### src/rtl/ls1u_uart_dport_if.sv
// rtl/ls1u_uart_dport_if.sv - CPU data-port bus bundle for the UART responder
interface ls1u_uart_dport_if;
  logic       sel;
  logic [1:0] addr;
  logic       dread;
  logic       dwrite;
  logic [7:0] wdata;
  logic [7:0] rdata;
  logic       wait_o;
  logic       irq;

  modport master (
    output sel, addr, dread, dwrite, wdata,
    input  rdata, wait_o, irq
  );

  modport slave (
    input  sel, addr, dread, dwrite, wdata,
    output rdata, wait_o, irq
  );
endinterface

### src/rtl/ls1u_uart_dport.sv
// rtl/ls1u_uart_dport.sv - 8N1 UART responder on the LS1u CPU data port with TX/RX FIFOs
module ls1u_uart_dport #(
  parameter logic [15:0] CLK_DIV_DEFAULT = 16'd433,
  parameter int unsigned FIFO_AWIDTH     = 3
) (
  input  logic             clk,
  input  logic             rstn,
  ls1u_uart_dport_if.slave bus,
  input  logic             uart_rx,
  output logic             uart_tx
);
  localparam int unsigned   DEPTH   = 1 << FIFO_AWIDTH;
  localparam int unsigned   PW      = FIFO_AWIDTH + 1;
  localparam logic [15:0]   DIV_MIN = 16'd15;
  localparam logic [PW-1:0] PTR_ONE = {{FIFO_AWIDTH{1'b0}}, 1'b1};

  typedef enum logic [1:0] {ST_IDLE, ST_START, ST_DATA, ST_STOP} state_t;

  logic [15:0]   r_div;
  logic [15:0]   w_div_wr;
  logic          r_overrun;
  logic          r_frame_err;

  logic [7:0]    r_tx_mem [DEPTH];
  logic [PW-1:0] r_tx_wptr;
  logic [PW-1:0] r_tx_rptr;
  state_t        r_tx_state;
  state_t        w_tx_state_n;
  logic [15:0]   r_tx_div;
  logic [15:0]   r_tx_cnt;
  logic [2:0]    r_tx_bit;
  logic          r_tx_line;
  logic          w_tx_line_n;
  logic          w_tx_load;
  logic          w_tx_pop;
  logic          w_tx_done;
  logic          w_tx_more;
  logic [7:0]    w_tx_head;

  logic [7:0]    r_rx_mem [DEPTH];
  logic [PW-1:0] r_rx_wptr;
  logic [PW-1:0] r_rx_rptr;
  state_t        r_rx_state;
  state_t        w_rx_state_n;
  logic [15:0]   r_rx_div;
  logic [15:0]   r_rx_cnt;
  logic [2:0]    r_rx_bit;
  logic [7:0]    r_rx_shift;
  logic          r_rx_s1;
  logic          r_rx_s2;
  logic          r_rx_prev;
  logic          w_rx_fall;
  logic          w_rx_mid;
  logic          w_rx_end;
  logic          w_rx_load;
  logic          w_rx_clr;
  logic          w_rx_shift_en;
  logic          w_rx_push;
  logic          w_ovr_set;
  logic          w_ferr_set;

  logic          w_wr;
  logic          w_rd;
  logic          w_tx_empty;
  logic          w_tx_full;
  logic          w_tx_push;
  logic          w_tx_idle;
  logic          w_rx_nempty;
  logic          w_rx_full;
  logic          w_rx_pop;
  logic          w_stat_rd;
  logic [7:0]    w_status;
  logic [7:0]    w_rdata;

  // A simultaneous read+write is treated as a write only.
  assign w_wr        = bus.sel & bus.dwrite;
  assign w_rd        = bus.sel & bus.dread & ~bus.dwrite;

  assign w_tx_empty  = (r_tx_wptr == r_tx_rptr);
  assign w_tx_full   = (r_tx_wptr[PW-1] != r_tx_rptr[PW-1]) &&
                       (r_tx_wptr[FIFO_AWIDTH-1:0] == r_tx_rptr[FIFO_AWIDTH-1:0]);
  assign w_rx_nempty = (r_rx_wptr != r_rx_rptr);
  assign w_rx_full   = (r_rx_wptr[PW-1] != r_rx_rptr[PW-1]) &&
                       (r_rx_wptr[FIFO_AWIDTH-1:0] == r_rx_rptr[FIFO_AWIDTH-1:0]);

  assign w_tx_push   = w_wr & (bus.addr == 2'd0) & ~w_tx_full;
  assign w_rx_pop    = w_rd & (bus.addr == 2'd0) & w_rx_nempty;
  assign w_stat_rd   = w_rd & (bus.addr == 2'd1);
  assign w_tx_idle   = w_tx_empty & (r_tx_state == ST_IDLE);
  assign w_status    = {3'b000, r_frame_err, r_overrun, w_tx_idle, w_tx_full, w_rx_nempty};

  assign bus.wait_o  = w_wr & (bus.addr == 2'd0) & w_tx_full;
  assign bus.irq     = w_rx_nempty | r_overrun | r_frame_err;
  assign bus.rdata   = w_rdata;
  assign uart_tx     = r_tx_line;

  // Combinational read mux; zero unless the CPU is reading this peripheral.
  always_comb begin
    w_rdata = 8'h00;
    if (bus.sel && bus.dread) begin
      case (bus.addr)
        2'd0:    w_rdata = w_rx_nempty ? r_rx_mem[r_rx_rptr[FIFO_AWIDTH-1:0]] : 8'h00;
        2'd1:    w_rdata = w_status;
        2'd2:    w_rdata = r_div[7:0];
        default: w_rdata = r_div[15:8];
      endcase
    end
  end

  // Merge the written byte into the divider and clamp it to the shortest usable bit period.
  always_comb begin
    w_div_wr = {bus.wdata, r_div[7:0]};
    if (bus.addr == 2'd2) begin
      w_div_wr = {r_div[15:8], bus.wdata};
    end
    if (w_div_wr < DIV_MIN) begin
      w_div_wr = DIV_MIN;
    end
  end

  // Divider register and sticky error flags; a new error wins over a clearing STATUS read.
  always_ff @(posedge clk or negedge rstn) begin
    if (!rstn) begin
      r_div       <= CLK_DIV_DEFAULT;
      r_overrun   <= 1'b0;
      r_frame_err <= 1'b0;
    end else begin
      if (w_wr && bus.addr[1]) begin
        r_div <= w_div_wr;
      end
      if (w_ovr_set) begin
        r_overrun <= 1'b1;
      end else if (w_stat_rd) begin
        r_overrun <= 1'b0;
      end
      if (w_ferr_set) begin
        r_frame_err <= 1'b1;
      end else if (w_stat_rd) begin
        r_frame_err <= 1'b0;
      end
    end
  end

  // FIFO storage; contents need no reset since the pointers define validity.
  always_ff @(posedge clk) begin
    if (w_tx_push) begin
      r_tx_mem[r_tx_wptr[FIFO_AWIDTH-1:0]] <= bus.wdata;
    end
    if (w_rx_push) begin
      r_rx_mem[r_rx_wptr[FIFO_AWIDTH-1:0]] <= r_rx_shift;
    end
  end

  // FIFO pointers; push and pop on the same edge both take effect.
  always_ff @(posedge clk or negedge rstn) begin
    if (!rstn) begin
      r_tx_wptr <= '0;
      r_tx_rptr <= '0;
      r_rx_wptr <= '0;
      r_rx_rptr <= '0;
    end else begin
      if (w_tx_push) r_tx_wptr <= r_tx_wptr + PTR_ONE;
      if (w_tx_pop)  r_tx_rptr <= r_tx_rptr + PTR_ONE;
      if (w_rx_push) r_rx_wptr <= r_rx_wptr + PTR_ONE;
      if (w_rx_pop)  r_rx_rptr <= r_rx_rptr + PTR_ONE;
    end
  end

  // The byte being sent stays at the TX FIFO head until its stop bit ends,
  // so the FIFO slot is only released once the frame has left the line.
  assign w_tx_head = r_tx_mem[r_tx_rptr[FIFO_AWIDTH-1:0]];
  assign w_tx_done = (r_tx_cnt == r_tx_div);
  assign w_tx_more = ((r_tx_rptr + PTR_ONE) != r_tx_wptr);

  // TX next state and the line level for the next cycle.
  always_comb begin
    w_tx_state_n = r_tx_state;
    w_tx_load    = 1'b0;
    w_tx_pop     = 1'b0;
    w_tx_line_n  = 1'b1;
    case (r_tx_state)
      ST_IDLE: begin
        if (!w_tx_empty) begin
          w_tx_state_n = ST_START;
          w_tx_load    = 1'b1;
        end
      end
      ST_START: begin
        w_tx_line_n = 1'b0;
        if (w_tx_done) w_tx_state_n = ST_DATA;
      end
      ST_DATA: begin
        w_tx_line_n = w_tx_head[r_tx_bit];
        if (w_tx_done && (r_tx_bit == 3'd7)) w_tx_state_n = ST_STOP;
      end
      default: begin
        if (w_tx_done) begin
          w_tx_pop = 1'b1;
          if (w_tx_more) begin
            w_tx_state_n = ST_START;
            w_tx_load    = 1'b1;
          end else begin
            w_tx_state_n = ST_IDLE;
          end
        end
      end
    endcase
  end

  // TX state register.
  always_ff @(posedge clk or negedge rstn) begin
    if (!rstn) r_tx_state <= ST_IDLE;
    else       r_tx_state <= w_tx_state_n;
  end

  // TX bit timer, bit index and registered line; the divider is latched per frame.
  always_ff @(posedge clk or negedge rstn) begin
    if (!rstn) begin
      r_tx_cnt  <= '0;
      r_tx_div  <= CLK_DIV_DEFAULT;
      r_tx_bit  <= '0;
      r_tx_line <= 1'b1;
    end else begin
      r_tx_line <= w_tx_line_n;
      if (w_tx_load) begin
        r_tx_cnt <= '0;
        r_tx_div <= r_div;
        r_tx_bit <= '0;
      end else if (r_tx_state != ST_IDLE) begin
        if (w_tx_done) begin
          r_tx_cnt <= '0;
          if (r_tx_state == ST_DATA) r_tx_bit <= r_tx_bit + 3'd1;
        end else begin
          r_tx_cnt <= r_tx_cnt + 16'd1;
        end
      end
    end
  end

  // Two-flop synchroniser on the pin plus one delayed copy for edge detection.
  always_ff @(posedge clk or negedge rstn) begin
    if (!rstn) begin
      r_rx_s1   <= 1'b1;
      r_rx_s2   <= 1'b1;
      r_rx_prev <= 1'b1;
    end else begin
      r_rx_s1   <= uart_rx;
      r_rx_s2   <= r_rx_s1;
      r_rx_prev <= r_rx_s2;
    end
  end

  assign w_rx_fall = r_rx_prev & ~r_rx_s2;
  assign w_rx_mid  = (r_rx_cnt == {1'b0, r_rx_div[15:1]});
  assign w_rx_end  = (r_rx_cnt == r_rx_div);

  // RX next state and sampling decisions.
  always_comb begin
    w_rx_state_n  = r_rx_state;
    w_rx_load     = 1'b0;
    w_rx_clr      = 1'b0;
    w_rx_shift_en = 1'b0;
    w_rx_push     = 1'b0;
    w_ovr_set     = 1'b0;
    w_ferr_set    = 1'b0;
    case (r_rx_state)
      ST_IDLE: begin
        if (w_rx_fall) begin
          w_rx_state_n = ST_START;
          w_rx_load    = 1'b1;
        end
      end
      ST_START: begin
        if (w_rx_mid) begin
          w_rx_clr     = 1'b1;
          w_rx_state_n = r_rx_s2 ? ST_IDLE : ST_DATA;
        end
      end
      ST_DATA: begin
        if (w_rx_end) begin
          w_rx_clr      = 1'b1;
          w_rx_shift_en = 1'b1;
          if (r_rx_bit == 3'd7) w_rx_state_n = ST_STOP;
        end
      end
      default: begin
        if (w_rx_end) begin
          w_rx_clr     = 1'b1;
          w_rx_state_n = ST_IDLE;
          if (!r_rx_s2)       w_ferr_set = 1'b1;
          else if (w_rx_full) w_ovr_set  = 1'b1;
          else                w_rx_push  = 1'b1;
        end
      end
    endcase
  end

  // RX state register.
  always_ff @(posedge clk or negedge rstn) begin
    if (!rstn) r_rx_state <= ST_IDLE;
    else       r_rx_state <= w_rx_state_n;
  end

  // RX bit timer, bit index and LSB-first shift register.
  always_ff @(posedge clk or negedge rstn) begin
    if (!rstn) begin
      r_rx_cnt   <= '0;
      r_rx_div   <= CLK_DIV_DEFAULT;
      r_rx_bit   <= '0;
      r_rx_shift <= '0;
    end else begin
      if (w_rx_load) begin
        r_rx_cnt <= '0;
        r_rx_div <= r_div;
        r_rx_bit <= '0;
      end else if (w_rx_clr) begin
        r_rx_cnt <= '0;
      end else if (r_rx_state != ST_IDLE) begin
        r_rx_cnt <= r_rx_cnt + 16'd1;
      end
      if (w_rx_shift_en) begin
        r_rx_shift <= {r_rx_s2, r_rx_shift[7:1]};
        r_rx_bit   <= r_rx_bit + 3'd1;
      end
    end
  end
endmodule

### src/flat_wrapper.sv
// flat-port wrapper written by rule: the top's interface ports become plain ports
module ls1u_uart_dport_flat 
#(
  parameter logic [15:0] CLK_DIV_DEFAULT = 16'd433,
  parameter int unsigned FIFO_AWIDTH     = 3
)
  (clk, rstn, uart_rx, uart_tx, bus_sel, bus_addr, bus_dread, bus_dwrite, bus_wdata, bus_rdata, bus_wait_o, bus_irq);
  ls1u_uart_dport_if bus_i ();
  input  logic clk;
  input  logic rstn;
  input  logic uart_rx;
  output logic uart_tx;
  input wire logic [$bits(bus_i.sel)-1:0] bus_sel;
  input wire logic [$bits(bus_i.addr)-1:0] bus_addr;
  input wire logic [$bits(bus_i.dread)-1:0] bus_dread;
  input wire logic [$bits(bus_i.dwrite)-1:0] bus_dwrite;
  input wire logic [$bits(bus_i.wdata)-1:0] bus_wdata;
  output wire logic [$bits(bus_i.rdata)-1:0] bus_rdata;
  output wire logic [$bits(bus_i.wait_o)-1:0] bus_wait_o;
  output wire logic [$bits(bus_i.irq)-1:0] bus_irq;
  assign bus_i.sel = bus_sel;
  assign bus_i.addr = bus_addr;
  assign bus_i.dread = bus_dread;
  assign bus_i.dwrite = bus_dwrite;
  assign bus_i.wdata = bus_wdata;
  assign bus_rdata = bus_i.rdata;
  assign bus_wait_o = bus_i.wait_o;
  assign bus_irq = bus_i.irq;
  ls1u_uart_dport #(.CLK_DIV_DEFAULT(CLK_DIV_DEFAULT), .FIFO_AWIDTH(FIFO_AWIDTH)) u_core (.clk(clk), .rstn(rstn), .bus(bus_i), .uart_rx(uart_rx), .uart_tx(uart_tx));
endmodule
### config.mk
export PLATFORM = ihp-sg13g2
export DESIGN_NAME = ls1u_uart_dport_flat
export DESIGN_NICKNAME = d
export VERILOG_FILES = /design/src/rtl/ls1u_uart_dport_if.sv /design/src/rtl/ls1u_uart_dport.sv /design/src/flat_wrapper.sv
export SDC_FILE = /design/constraint.sdc
export NUM_CORES = 1
export LEC_CHECK = 0
export BUFFER_PORTS_ARGS = -buffer_cell sg13g2_buf_2
export CAP_MARGIN = 30
export CORE_ASPECT_RATIO = 2
export CORE_MARGIN = 24
export CORE_UTILIZATION = 30
export CTS_CLUSTER_SIZE = 4
export DETAILED_ROUTE_END_ITERATION = 10
export SYNTH_ARGS = -nofsm -noshare
export SYNTH_HDL_FRONTEND = slang
export SYNTH_SLANG_ARGS = --single-unit
### constraint.sdc
create_clock -name clk -period 2.2 [get_ports clk]
set_input_delay 0.44 -clock clk [delete_from_list [all_inputs] [get_ports clk]]
set_output_delay 0.44 -clock clk [all_outputs]
set_load 0.05 [all_outputs]
**Word-level counts from Yosys, hierarchy flattened**

Memories as Yosys holds them, arrays and structs flattened.
Index checks and enable logic that the tools add are counted.

- Eq/ne operators: 25
- Reductions and logical operators: 25
- Shift operators: 0
- Multiplexer cells: 63
- Add/subtract/negate cells: 8
- Divide/modulo/power cells: 0
- $lt $le $gt $ge: 2
- Bitwise gates (word level): 16
- Multiply operators: 0

Operators with widths:

| operator | count |
|---|---|
| 16-bit two-way mux | 8 |
| 16-bit by 1-bit adder with 16-bit output (second input constant) | 2 |
| 16-bit equality test | 2 |
| 1-bit two-way mux | 30 |
| 8-bit one-hot mux with 3 select lines | 1 |
| 2-bit two-way mux | 10 |
| 3-bit two-way mux | 6 |
| 4-bit by 1-bit adder with 4-bit output (second input constant) | 4 |
| 16-bit by 15-bit equality test with 1-bit output | 1 |
| 16-bit by 4-bit less-than comparator with 1-bit output (second input constant) | 1 |
| 8-bit two-way mux | 2 |
| 2-bit nonzero test | 8 |
| 2-bit by 1-bit inequality test with 1-bit output (second input constant) | 6 |
| 2-bit one-hot mux with 3 select lines | 2 |
| 1-bit bitwise AND | 11 |
| 3-bit nonzero test | 3 |
| 4-bit inequality test | 2 |
| 3-bit by 1-bit adder with 3-bit output (second input constant) | 2 |
| 2-bit by 1-bit equality test with 1-bit output (second input constant) | 3 |
| 2-bit equality test (second input constant) | 3 |
| 3-bit equality test | 2 |
| 3-bit equality test (second input constant) | 2 |
| 2-bit logical NOT | 3 |
| 1-bit one-hot mux with 2 select lines | 3 |
| other kinds (13) | 22 |

- Memory bits (writable): 128
- Memories kept: 2
- Memory bits (read-only): 0
- Output and inout port bits: 11
- Word-level logic and storage cells: 161
- Input bits: 16
- Bits in registers: 120
- Bits in latches: 0

Memory list:

| memory | words | bits a word | read ports | clocked after memory_dff | write ports | RTL line | source |
|---|---|---|---|---|---|---|---|
| u_core.r_rx_mem | 8 | 8 | 1 | 0 | 1 | ls1u_uart_dport.sv:40 | `logic [7:0] r_rx_mem [DEPTH];` |
| u_core.r_tx_mem | 8 | 8 | 1 | 0 | 1 | ls1u_uart_dport.sv:24 | `logic [7:0] r_tx_mem [DEPTH];` |

**Logic depth before layout (Yosys ltp)**

Gate-level depths: netlist of run 1.

- Word-level depth: 8
- Mapped depth: 10
- Mapped depth without buffers: 6

**Worst setup path after synthesis of run 1**

No wires, ideal clock.

- Kind: flip-flop to output port
- Start point: register u_core.r_rx_rptr[0]
- End point: output port bus_rdata[5]
- Stages on the path, launching flop included: 7
- Setup slack: 0.318 ns
- Buffers on the path: 2
- Data arrival time: 1.442 ns
- Data required time: 1.760 ns
- Cells stage by stage: dfrbpq_1 > buf_2 > buf_1 > mux4_1 > mux2_1 > a22oi_1 > nor2_1

- Cells in the longest elaborated chain, start to end: 4
- Elaborated cells between the ends (all ways): 5
- Classes of those cells: eq/ne: 1; mux: 3; memory: 1

RTL lines:

| element | RTL line | source |
|---|---|---|
| start: declaration | ls1u_uart_dport.sv:42 | `logic [PW-1:0] r_rx_rptr;` |
| start signal: assignment | ls1u_uart_dport.sv:165 | `if (w_rx_pop) r_rx_rptr <= r_rx_rptr + PTR_ONE;` |
| memory read 8 x 8 bit or 4-bit inequality test (tied branches) | n/a |  |
| 8-bit two-way mux * | ls1u_uart_dport.sv:102 | `2'd0: w_rdata = w_rx_nempty ? r_rx_mem[r_rx_rptr[FIFO_AWIDTH-1:0]] : 8'h00;` |
| 8-bit one-hot mux with 3 select lines * | ls1u_uart_dport.sv:101 | `case (bus.addr)` |
| 8-bit two-way mux * | ls1u_uart_dport.sv:100 | `if (bus.sel && bus.dread) begin` |
| end: declaration | flat_wrapper.sv:18 | `output wire logic [$bits(bus_i.rdata)-1:0] bus_rdata;` |

Mark *: on every way between the ends. The rest lies on a longest branch, timed or not.

**Worst setup path after layout of run 1**

- Start point: register u_core.r_tx_wptr[2]
- End point: output port bus_rdata[2]

- Cells in the longest elaborated chain, start to end: 4

RTL lines:

| element | RTL line | source |
|---|---|---|
| start: declaration | ls1u_uart_dport.sv:25 | `logic [PW-1:0] r_tx_wptr;` |
| start signal: assignment | ls1u_uart_dport.sv:162 | `if (w_tx_push) r_tx_wptr <= r_tx_wptr + PTR_ONE;` |
| 4-bit equality test | ls1u_uart_dport.sv:79 | `assign w_tx_empty = (r_tx_wptr == r_tx_rptr);` |
| 1-bit bitwise AND | ls1u_uart_dport.sv:89 | `assign w_tx_idle = w_tx_empty & (r_tx_state == ST_IDLE);` |
| 8-bit one-hot mux with 3 select lines | ls1u_uart_dport.sv:101 |  |
| 8-bit two-way mux | ls1u_uart_dport.sv:100 |  |

No other way between the ends.

==> impl_metrics.ini, run 1 <==
[power]
p_total_uw = 17000
p_leak_uw = 3.20
p_per_area_mw_per_mm2 = 623
peakVddDrop_mv = 8.26

[placement]
place_congestion = 0.451
placed_area_mm2 = 0.0236
dp_hpwl_um = 33800
dp_cells = 1202
io_buffers = 26

[clock_tree]
path_clk_slew_ns = 0.02
clockBufferDepth = 3
postCtsHoldBufs = 0
cts_setup_buffers = 0
ctsHtreeMaxLevel = 4
root_buffer = buf_16
tritoncts = done
insertion_delay_ns = 0.31
cts_buffers = 79
cts_sinks = 248
cts_resized = 1

[timing]
tns_ns = 0
setup_viol = 0
clock_skew_ns = 0.0136
min_period_over_period = 0.932
rsz0062_at_grt = false
fmax_mhz = 488
holdWs_ns = 0.201
slew_headroom = 0.805
slew_violations = 0
worst_slew_pin_slew_ns = 0.490
fin_crit_ns = 2.05
drv_fanout = 1
finalHoldViolations = 0

[final_layout]
syn2layout_area_growth_pct = 19.6
finalInstanceArea_mm2 = 0.0273
nets = 1299
fill_cells = 4521
fin_cells = 1283
drive_gt1_frac = 0.112
n_antenna_cell = 0

[critical_path]
endpoint_kind = output pin
crit_top_cell = nand2_1
crit_buf_inv = 1
cp_slowest_cell = dfrbpq_1
cp_top_family = simple AND/OR/NAND/NOR gates
crit_path_cell_trace = xor2_1 > nor4_2 > nand2_1 > o21ai_1 > nand2_1 > a21oi_1 > buf_2
crit_type = reg -> out
crit_start = u_core.r_tx_wptr[2]
startpoint_type = flip-flop
required_ns = 1.76
slowest_delay_ns = 0.26
r2r-start = u_core.r_tx_cnt[5]
cp.arrival_ns = 1.61
worst-path-stages = 7
reg2reg_depth = 8
critPathMaxFanout = 7

[outcome]
violations = max-fanout violations
status = complete, but fails checks

[synthesis]
netlist_area_mm2 = 0.0228
ys_ff_latch = 248
ys_dominant_reg_cell = dfrbpq_1
synth_seq_area_share = 0.533
synth_commonest_cells = 248 x dfrbpq_1, 193 x mux2_1, 53 x nand2_1
yosys-top-cells-area = dfrbpq_1 53%, mux2_1 15%, mux4_1 5.2%
synth_warnings = 1
synth_cell_types = 37
synth_area_per_cell_um2 = 21.7
yosysMostFrequentCell = dfrbpq_1
netlist_instances = 1051
yosysTopAreaCellShare = 0.533
yosysTopAreaCell = dfrbpq_1

[global_routing]
grt_first_pass_wirelength_um = 66000
grt_usage = 0.0555
grt_max_degree = 17
grt.overflow.total = 0
grt_pass1_vias = 8542
antenna_found_initial = 0

[drt]
drc = 0
drt_wl_total_um = 44200
wl_per_cell_um = 34.5
via_per_inst = 6.74
drt-initial-drc-count = 676
ant_nets = 0
drtPass1Iterations = 5
via_count = 8650

[floorplanning]
die-area_mm2 = 0.106
coreArea_mm2 = 0.0751
num_tap_cells = 0
die_y_um = 438
core.rowCount = 102
die_w_um = 243
pin_count = 27
start_util = 0.303

[worst_hold_path]
min_path_cells = 0
hp-class = reg -> reg
hp-start = u_core.r_rx_s1

[flow_run]
maxCapViolations = 0
==> final timing paths <==
check                                      end  slack (ns)
hold / removal                  u_core.r_rx_s2        0.20
setup reg to reg           u_core.r_tx_div[15]        0.22
hold reg to reg                 u_core.r_rx_s2        0.20
setup / recovery                  bus_rdata[2]        0.15
max in group asynchronous   u_core.r_rx_div[6]        1.17
min in group asynchronous      u_core.r_div[8]        0.35
==> logic make-up (layout without fill, tap and decap cells) <==
kind of cell | Yosys count | in the layout | synth area share
AND/OR/NAND/NOR | 255 | 255 | 0.105
flip-flops | 248 | 248 | 0.533
multiplexers | 225 | 225 | 0.206
buffers and inverters | 142 | 247 | 0.0615
AO/OA/AOI/OAI | 105 | 105 | 0.0459
XOR/XNOR | 75 | 75 | 0.0478
other | 1 | 128 | 0.000318
==> flip-flops by register name (all words and copies together), names as in the netlist <==
signal              cells
u_core.r_rx_mem        64
u_core.r_tx_mem        64
u_core.r_div           16
u_core.r_rx_cnt        16
u_core.r_rx_div        16
u_core.r_tx_cnt        16
u_core.r_tx_div        16
u_core.r_rx_shift       8
u_core.r_rx_rptr        4
u_core.r_rx_wptr        4
u_core.r_tx_rptr        4
u_core.r_tx_wptr        4
u_core.r_rx_bit         3
u_core.r_tx_bit         3
u_core.r_rx_state       2
u_core.r_tx_state       2
u_core.r_frame_err      1
u_core.r_overrun        1
u_core.r_rx_prev        1
u_core.r_rx_s1          1
u_core.r_rx_s2          1
u_core.uart_tx          1
==> where the power goes <==
group	total, uW	internal [uW]	switching (uW)
clock network	7210	5320	1880
logic	1810	977	832
registers	7960	7400	565
total	17000	13700	3280
==> cell type report <==
cell class,count,area [um2],area share
Sequential cell,248,12200,0.446
Timing Repair Buffer,127,1040,0.0381
Clock buffer,81,3670,0.135
Tie cell,128,929,0.0341
Inverter,39,212,0.00779
Multi-Input combinational cell,660,9250,0.339
==> placed cells by master, fill, tap and decap left out, drive strengths merged <==
cell type / n
tiehi: 128
xnor2: 33
nand3: 22
nor2: 44
nand3b: 5
xor2: 42
o21ai: 52
nor3: 22
inv: 39
or3: 3
and2: 13
dfrbpq: 248
nor4: 26
mux4: 31
or4: 5
mux2: 194
a221oi: 2
nand2b: 15
a22oi: 12
nand4: 24
and4: 4
or2: 6
and3: 3
a21oi: 22
nand2: 53
a21o: 17
buf: 208
nor2b: 10
==> per-stage QoR <==
stage / util / setup slack, ns
5_1_grt: 0.363 / 0.00287
4_1_cts: 0.362 / 0.0115
3_5_place_dp: 0.314 / 0.233
3_3_place_gp: 0.314 / 0.236
6_report: 0.363 / 0.150
2_1_floorplan: - / 0.318
==> metal layers <==
layer | routed length (um) | global-route usage | vias to the layer above
Metal5 | 1 | 0 | -
Metal1 | - | - | 4277
Metal4 | 3540 | 0.00741 | 2
Metal3 | 13400 | 0.0594 | 318
Metal2 | 27200 | 0.167 | 4053
No activity file was read; power rests on OpenSTA's default activity.
==> run 2: changes to the inputs <==
--- a/config.mk
+++ b/config.mk
@@ -12,6 +12,7 @@
 export CORE_UTILIZATION = 30
 export CTS_CLUSTER_SIZE = 4
 export DETAILED_ROUTE_END_ITERATION = 10
+export MAX_ROUTING_LAYER = Metal4
 export SYNTH_ARGS = -nofsm -noshare
 export SYNTH_HDL_FRONTEND = slang
 export SYNTH_SLANG_ARGS = --single-unit
==> impl_metrics.ini, run 2 (synthesized netlist as in run 1, its figures left out) <==
[placement]
io_buffers = 26
place_congestion = 0.551
dp_cells = 1202
dp_hpwl_um = 33800

[power]
clkPwrFrac = 0.424
peakVddDrop_mv = 8.27
p_leak_uw = 3.20
p_per_area_mw_per_mm2 = 623
p_sw_uw = 3280
seqPwrFrac = 0.469
sw_frac_of_total = 0.193
pwr-share-comb = 0.107
p_int_uw = 13700

[timing]
min_period_over_period = 0.935
tns_ns = 0
drv_fanout = 1
fmax_mhz = 486
finalHoldViolations = 0
fin_crit_ns = 2.06
slew_violations = 0
clock_skew_ns = 0.0167
rsz0062_at_grt = false
setup_viol = 0
worst_slew_pin_slew_ns = 0.483
slew_headroom = 0.808

[critical_path]
critPathMaxFanout = 7
crit_path_cell_trace = xor2_1 > nor4_2 > nand2_1 > o21ai_1 > nand2_1 > a21oi_1 > buf_2
cp.arrival_ns = 1.62
r2r_slack_ns = 0.20
endpoint_kind = output pin
cp_top_family = simple AND/OR/NAND/NOR gates
worst-path-stages = 7
required_ns = 1.76
rr_endpoint = u_core.r_tx_div[15]
reg2reg_depth = 8
crit_top_cell = nand2_1
cp_slowest_cell = dfrbpq_1
crit_type = reg -> out
crit_path_end = bus_rdata[2]
crit_start = u_core.r_tx_wptr[2]
slowest_delay_ns = 0.26
crit_buf_inv = 1
r2r-start = u_core.r_tx_cnt[5]
startpoint_type = flip-flop

[global_routing]
grt_usage = 0.0765
grt.overflow.total = 0
grt_first_pass_wirelength_um = 66100
antenna_found_initial = 0
grt_pass1_vias = 8593
grt_max_degree = 17

[floorplanning]
pin_count = 27
num_tap_cells = 0
die_y_um = 438
die-area_mm2 = 0.106
coreArea_mm2 = 0.0751
core.rowCount = 102
start_util = 0.303
die_w_um = 243

[final_layout]
layout.core_utilization = 0.363
syn2layout_area_growth_pct = 19.6
layout_common_cells = 245 x dfrbpq_1, 193 x mux2_1, 128 x tiehi, 81 x buf_16, 79 x buf_1
layout_commonest_cell = dfrbpq_1
nets = 1299
drive_gt1_frac = 0.112
fill_cells = 4521
fin_cells = 1283
n_antenna_cell = 0

[clock_tree]
insertion_delay_ns = 0.31
cts_buffers = 79
root_buffer = buf_16
cts_setup_buffers = 0
cts_sinks = 248
tritoncts = done
postCtsHoldBufs = 0
path_clk_slew_ns = 0.02
ctsHtreeMaxLevel = 4
clockBufferDepth = 3

[drt]
wl_per_cell_um = 34.4
dr_wl_metal4_um = 3490
via_count = 8685
drc = 0
top_layer = Metal4
drtPass1Iterations = 5
drt-initial-drc-count = 677
via_per_inst = 6.77
ant_nets = 0
drt_wl_total_um = 44200
wl_metal2_um = 27200
wl_metal3_um = 13500

[outcome]
status = complete, but fails checks
violations = max-fanout violations

[flow_run]
maxCapViolations = 0

[worst_hold_path]
hp-start = u_core.r_rx_s1
hp-class = reg -> reg
==> run 2: area by class of cell <==
cell class | count | area [um2] | share of cell area
tie | 128 | 929 | 0.0341
multi-input combinational | 660 | 9250 | 0.339
sequential | 248 | 12200 | 0.446
timing repair buffer | 127 | 1040 | 0.0381
inverter | 39 | 212 | 0.00779
clock buffer | 81 | 3670 | 0.135
==> run 2: per-layer routing <==
| metal | global-route usage | up-vias |
|---|---|---|
| Metal2 | 0.167 | 4079 |
| Metal1 | - | 4276 |
| Metal3 | 0.0594 | 330 |
| Metal5 | - | - |
| Metal4 | 0.00741 | 0 |
==> run 2: metrics by stage <==
stage | hold WS [ns] | area, um2 | total power, uW | worst slack [ns]
2_1_floorplan | 0.184 | 23700 | 9280 | 0.318
3_3_place_gp | 0.185 | 23600 | 9720 | 0.236
3_5_place_dp | 0.195 | 23600 | 9780 | 0.233
4_1_cts | 0.192 | 27200 | 17000 | 0.0115
5_1_grt | 0.152 | 27300 | 17500 | 0.00310
6_report | 0.202 | 27300 | 17000 | 0.143
==> run 2: repair_timing <==
action / in CTS / in global routing
gates resized for setup: 1 / 6
pin swaps: 0 / 0
gates cloned: 0 / 0
endpoints found under the setup margin: 1 / 8
==> run 2: worst min-delay path by stage <==
| stage | end | slack, ns | depth (start not counted) |
|---|---|---|---|
| floorplan | u_core.r_rx_s2 | 0.18 | 0 |
| global placement | u_core.r_rx_s2 | 0.18 | 0 |
| detailed placement | u_core.r_rx_s2 | 0.19 | 0 |
| CTS | u_core.r_rx_s1 | 0.19 | 2 |
| global route | u_core.r_rx_s1 | 0.15 | 2 |
| finish | u_core.r_rx_s2 | 0.20 | 0 |
==> run 2: worst reg2reg max path: stages, from the launching register on <==
cell      delay, ns
dfrbpq_1       0.25
xor2_1         0.18
nand4_1        0.14
nor4_1         0.32
nand2_1        0.16
o21ai_1        0.19
buf_2          0.20
buf_1          0.23
mux2_1         0.21
==> run 2: power groups by stage <==
stage / Sequential, uW / Combinational, uW / Clock [uW]
2_1_floorplan: 7690 / 1580 / 0
3_3_place_gp: 7990 / 1730 / 0
3_5_place_dp: 8010 / 1770 / 0
4_1_cts: 7970 / 1790 / 7240
5_1_grt: 8050 / 1980 / 7440
6_report: 7970 / 1810 / 7200
==> run 3: changes to the inputs <==
--- a/config.mk
+++ b/config.mk
@@ -13,6 +13,7 @@
 export CTS_CLUSTER_SIZE = 4
 export DETAILED_ROUTE_END_ITERATION = 10
 export MAX_ROUTING_LAYER = Metal4
+export RECOVER_POWER = 50
 export SYNTH_ARGS = -nofsm -noshare
 export SYNTH_HDL_FRONTEND = slang
 export SYNTH_SLANG_ARGS = --single-unit
==> impl_metrics.ini, run 3 (synthesized netlist as in run 1, its figures left out) <==
[outcome]
status = complete, but fails checks
violations = max-fanout violations

[drt]
wl_metal2_um = 27100
ant_nets = 0
via_per_inst = 6.76
drt_wl_total_um = 44200
via_count = 8678
drc = 0
dr_wl_metal4_um = 3550
wl_per_cell_um = 34.4
drt-initial-drc-count = 659
drtPass1Iterations = 5
wl_metal3_um = 13500

[final_layout]
fin_cells = 1283
nets = 1299
drive_gt1_frac = 0.104
layout_common_cells = 245 x dfrbpq_1, 193 x mux2_1, 128 x tiehi, 88 x buf_1, 81 x buf_16
layout_commonest_cell = dfrbpq_1
n_antenna_cell = 0
syn2layout_area_growth_pct = 19.5

[timing]
min_period_over_period = 0.929
tns_ns = 0
clock_skew_ns = 0.0158
fin_ws_ns = 0.155
drv_fanout = 1
finalHoldViolations = 0
fin_crit_ns = 2.04
worst_slew_pin_slew_ns = 0.490
fmax_mhz = 489
slew_violations = 0
setup_viol = 0
rsz0062_at_grt = false
slew_headroom = 0.805

[power]
pwr-share-comb = 0.106
seqPwrFrac = 0.469
sw_frac_of_total = 0.193
p_int_uw = 13700
peakVddDrop_mv = 8.25
clkPwrFrac = 0.424
p_sw_uw = 3270
p_leak_uw = 3.20
p_per_area_mw_per_mm2 = 623

[global_routing]
grt_first_pass_wirelength_um = 66100
grt.overflow.total = 0
antenna_found_initial = 0
grt_usage = 0.0765
grt_pass1_vias = 8593
grt_max_degree = 17

[clock_tree]
ctsHtreeMaxLevel = 4
cts_buffers = 79
clockBufferDepth = 3
tritoncts = done
insertion_delay_ns = 0.31
cts_resized = 1
root_buffer = buf_16
cts_sinks = 248
cts_setup_buffers = 0
postCtsHoldBufs = 0
path_clk_slew_ns = 0.02

[floorplanning]
core.rowCount = 102
coreArea_mm2 = 0.0751
die_y_um = 438
num_tap_cells = 0
die_w_um = 243
die-area_mm2 = 0.106
pin_count = 27
start_util = 0.303

[critical_path]
cp.arrival_ns = 1.60
reg2reg_depth = 8
rr_endpoint = u_core.r_tx_div[15]
crit_type = reg -> out
endpoint_kind = output pin
required_ns = 1.76
r2r-start = u_core.r_tx_cnt[5]
crit_start = u_core.r_tx_wptr[2]
critPathMaxFanout = 7
startpoint_type = flip-flop
r2r_slack_ns = 0.22

[placement]
io_buffers = 26
dp_cells = 1202
dp_hpwl_um = 33800
pre_cts_slack_ns = 0.233
place_congestion = 0.551

[worst_hold_path]
hp-start = u_core.r_rx_s1
min_path_cells = 0
min_to = u_core.r_rx_s2
hp-class = reg -> reg

[flow_run]
maxCapViolations = 0
==> run 3: stage by stage <==
| step | hold WS, ns | utilization | instance area, um2 | power, uW |
|---|---|---|---|---|
| 4_1_cts | 0.192 | 0.362 | 27200 | 17000 |
| 3_3_place_gp | 0.185 | 0.314 | 23600 | 9720 |
| 3_5_place_dp | 0.195 | 0.314 | 23600 | 9780 |
| 2_1_floorplan | 0.184 | - | 23700 | 9280 |
| 5_1_grt | 0.152 | 0.362 | 27200 | 17500 |
| 6_report | 0.202 | 0.362 | 27200 | 17000 |
==> run 3: worst max path at each step <==
stage | to | cells after the start | slack, ns
6_report | bus_rdata[2] | 7 | 0.16
5_1_grt | bus_rdata[0] | 8 | 0.003
4_1_cts | bus_rdata[2] | 7 | 0.01
3_5_place_dp | u_core.r_tx_div[12] | 8 | 0.23
3_3_place_gp | bus_rdata[2] | 7 | 0.24
2_1_floorplan | bus_rdata[5] | 6 | 0.32
==> run 3: critical path, cell delays in order, from the launching register on <==
cell      delay, ns
dfrbpq_1       0.26
xor2_1         0.17
nor4_2         0.25
nand2_1        0.12
o21ai_1        0.11
nand2_1        0.07
a21oi_1        0.13
buf_2          0.19
==> run 3: power groups by stage <==
stage	clock [uW]	combinational, uW	sequential, uW
detailed placement	0	1770	8010
finish	7200	1810	7960
floorplan	0	1580	7690
CTS	7240	1790	7970
global route	7440	1980	8050
global placement	0	1730	7990
==> run 3: layout make-up <==
cell class              instances  area, um2
tie cells                     128        929
flip-flops and latches        248      12200
repair buffers                127       1020
fillers                      4525      47900
clock buffers                  81       3670
inverters                      39        212
multi-input cells             660       9240
==> run 3: layer usage <==
metal,share of wire,up-vias,GRT usage
Metal1,-,4277,-
Metal5,0,-,-
Metal3,0.31,327,0.0594
Metal4,0.080,0,0.00741
Metal2,0.61,4074,0.167
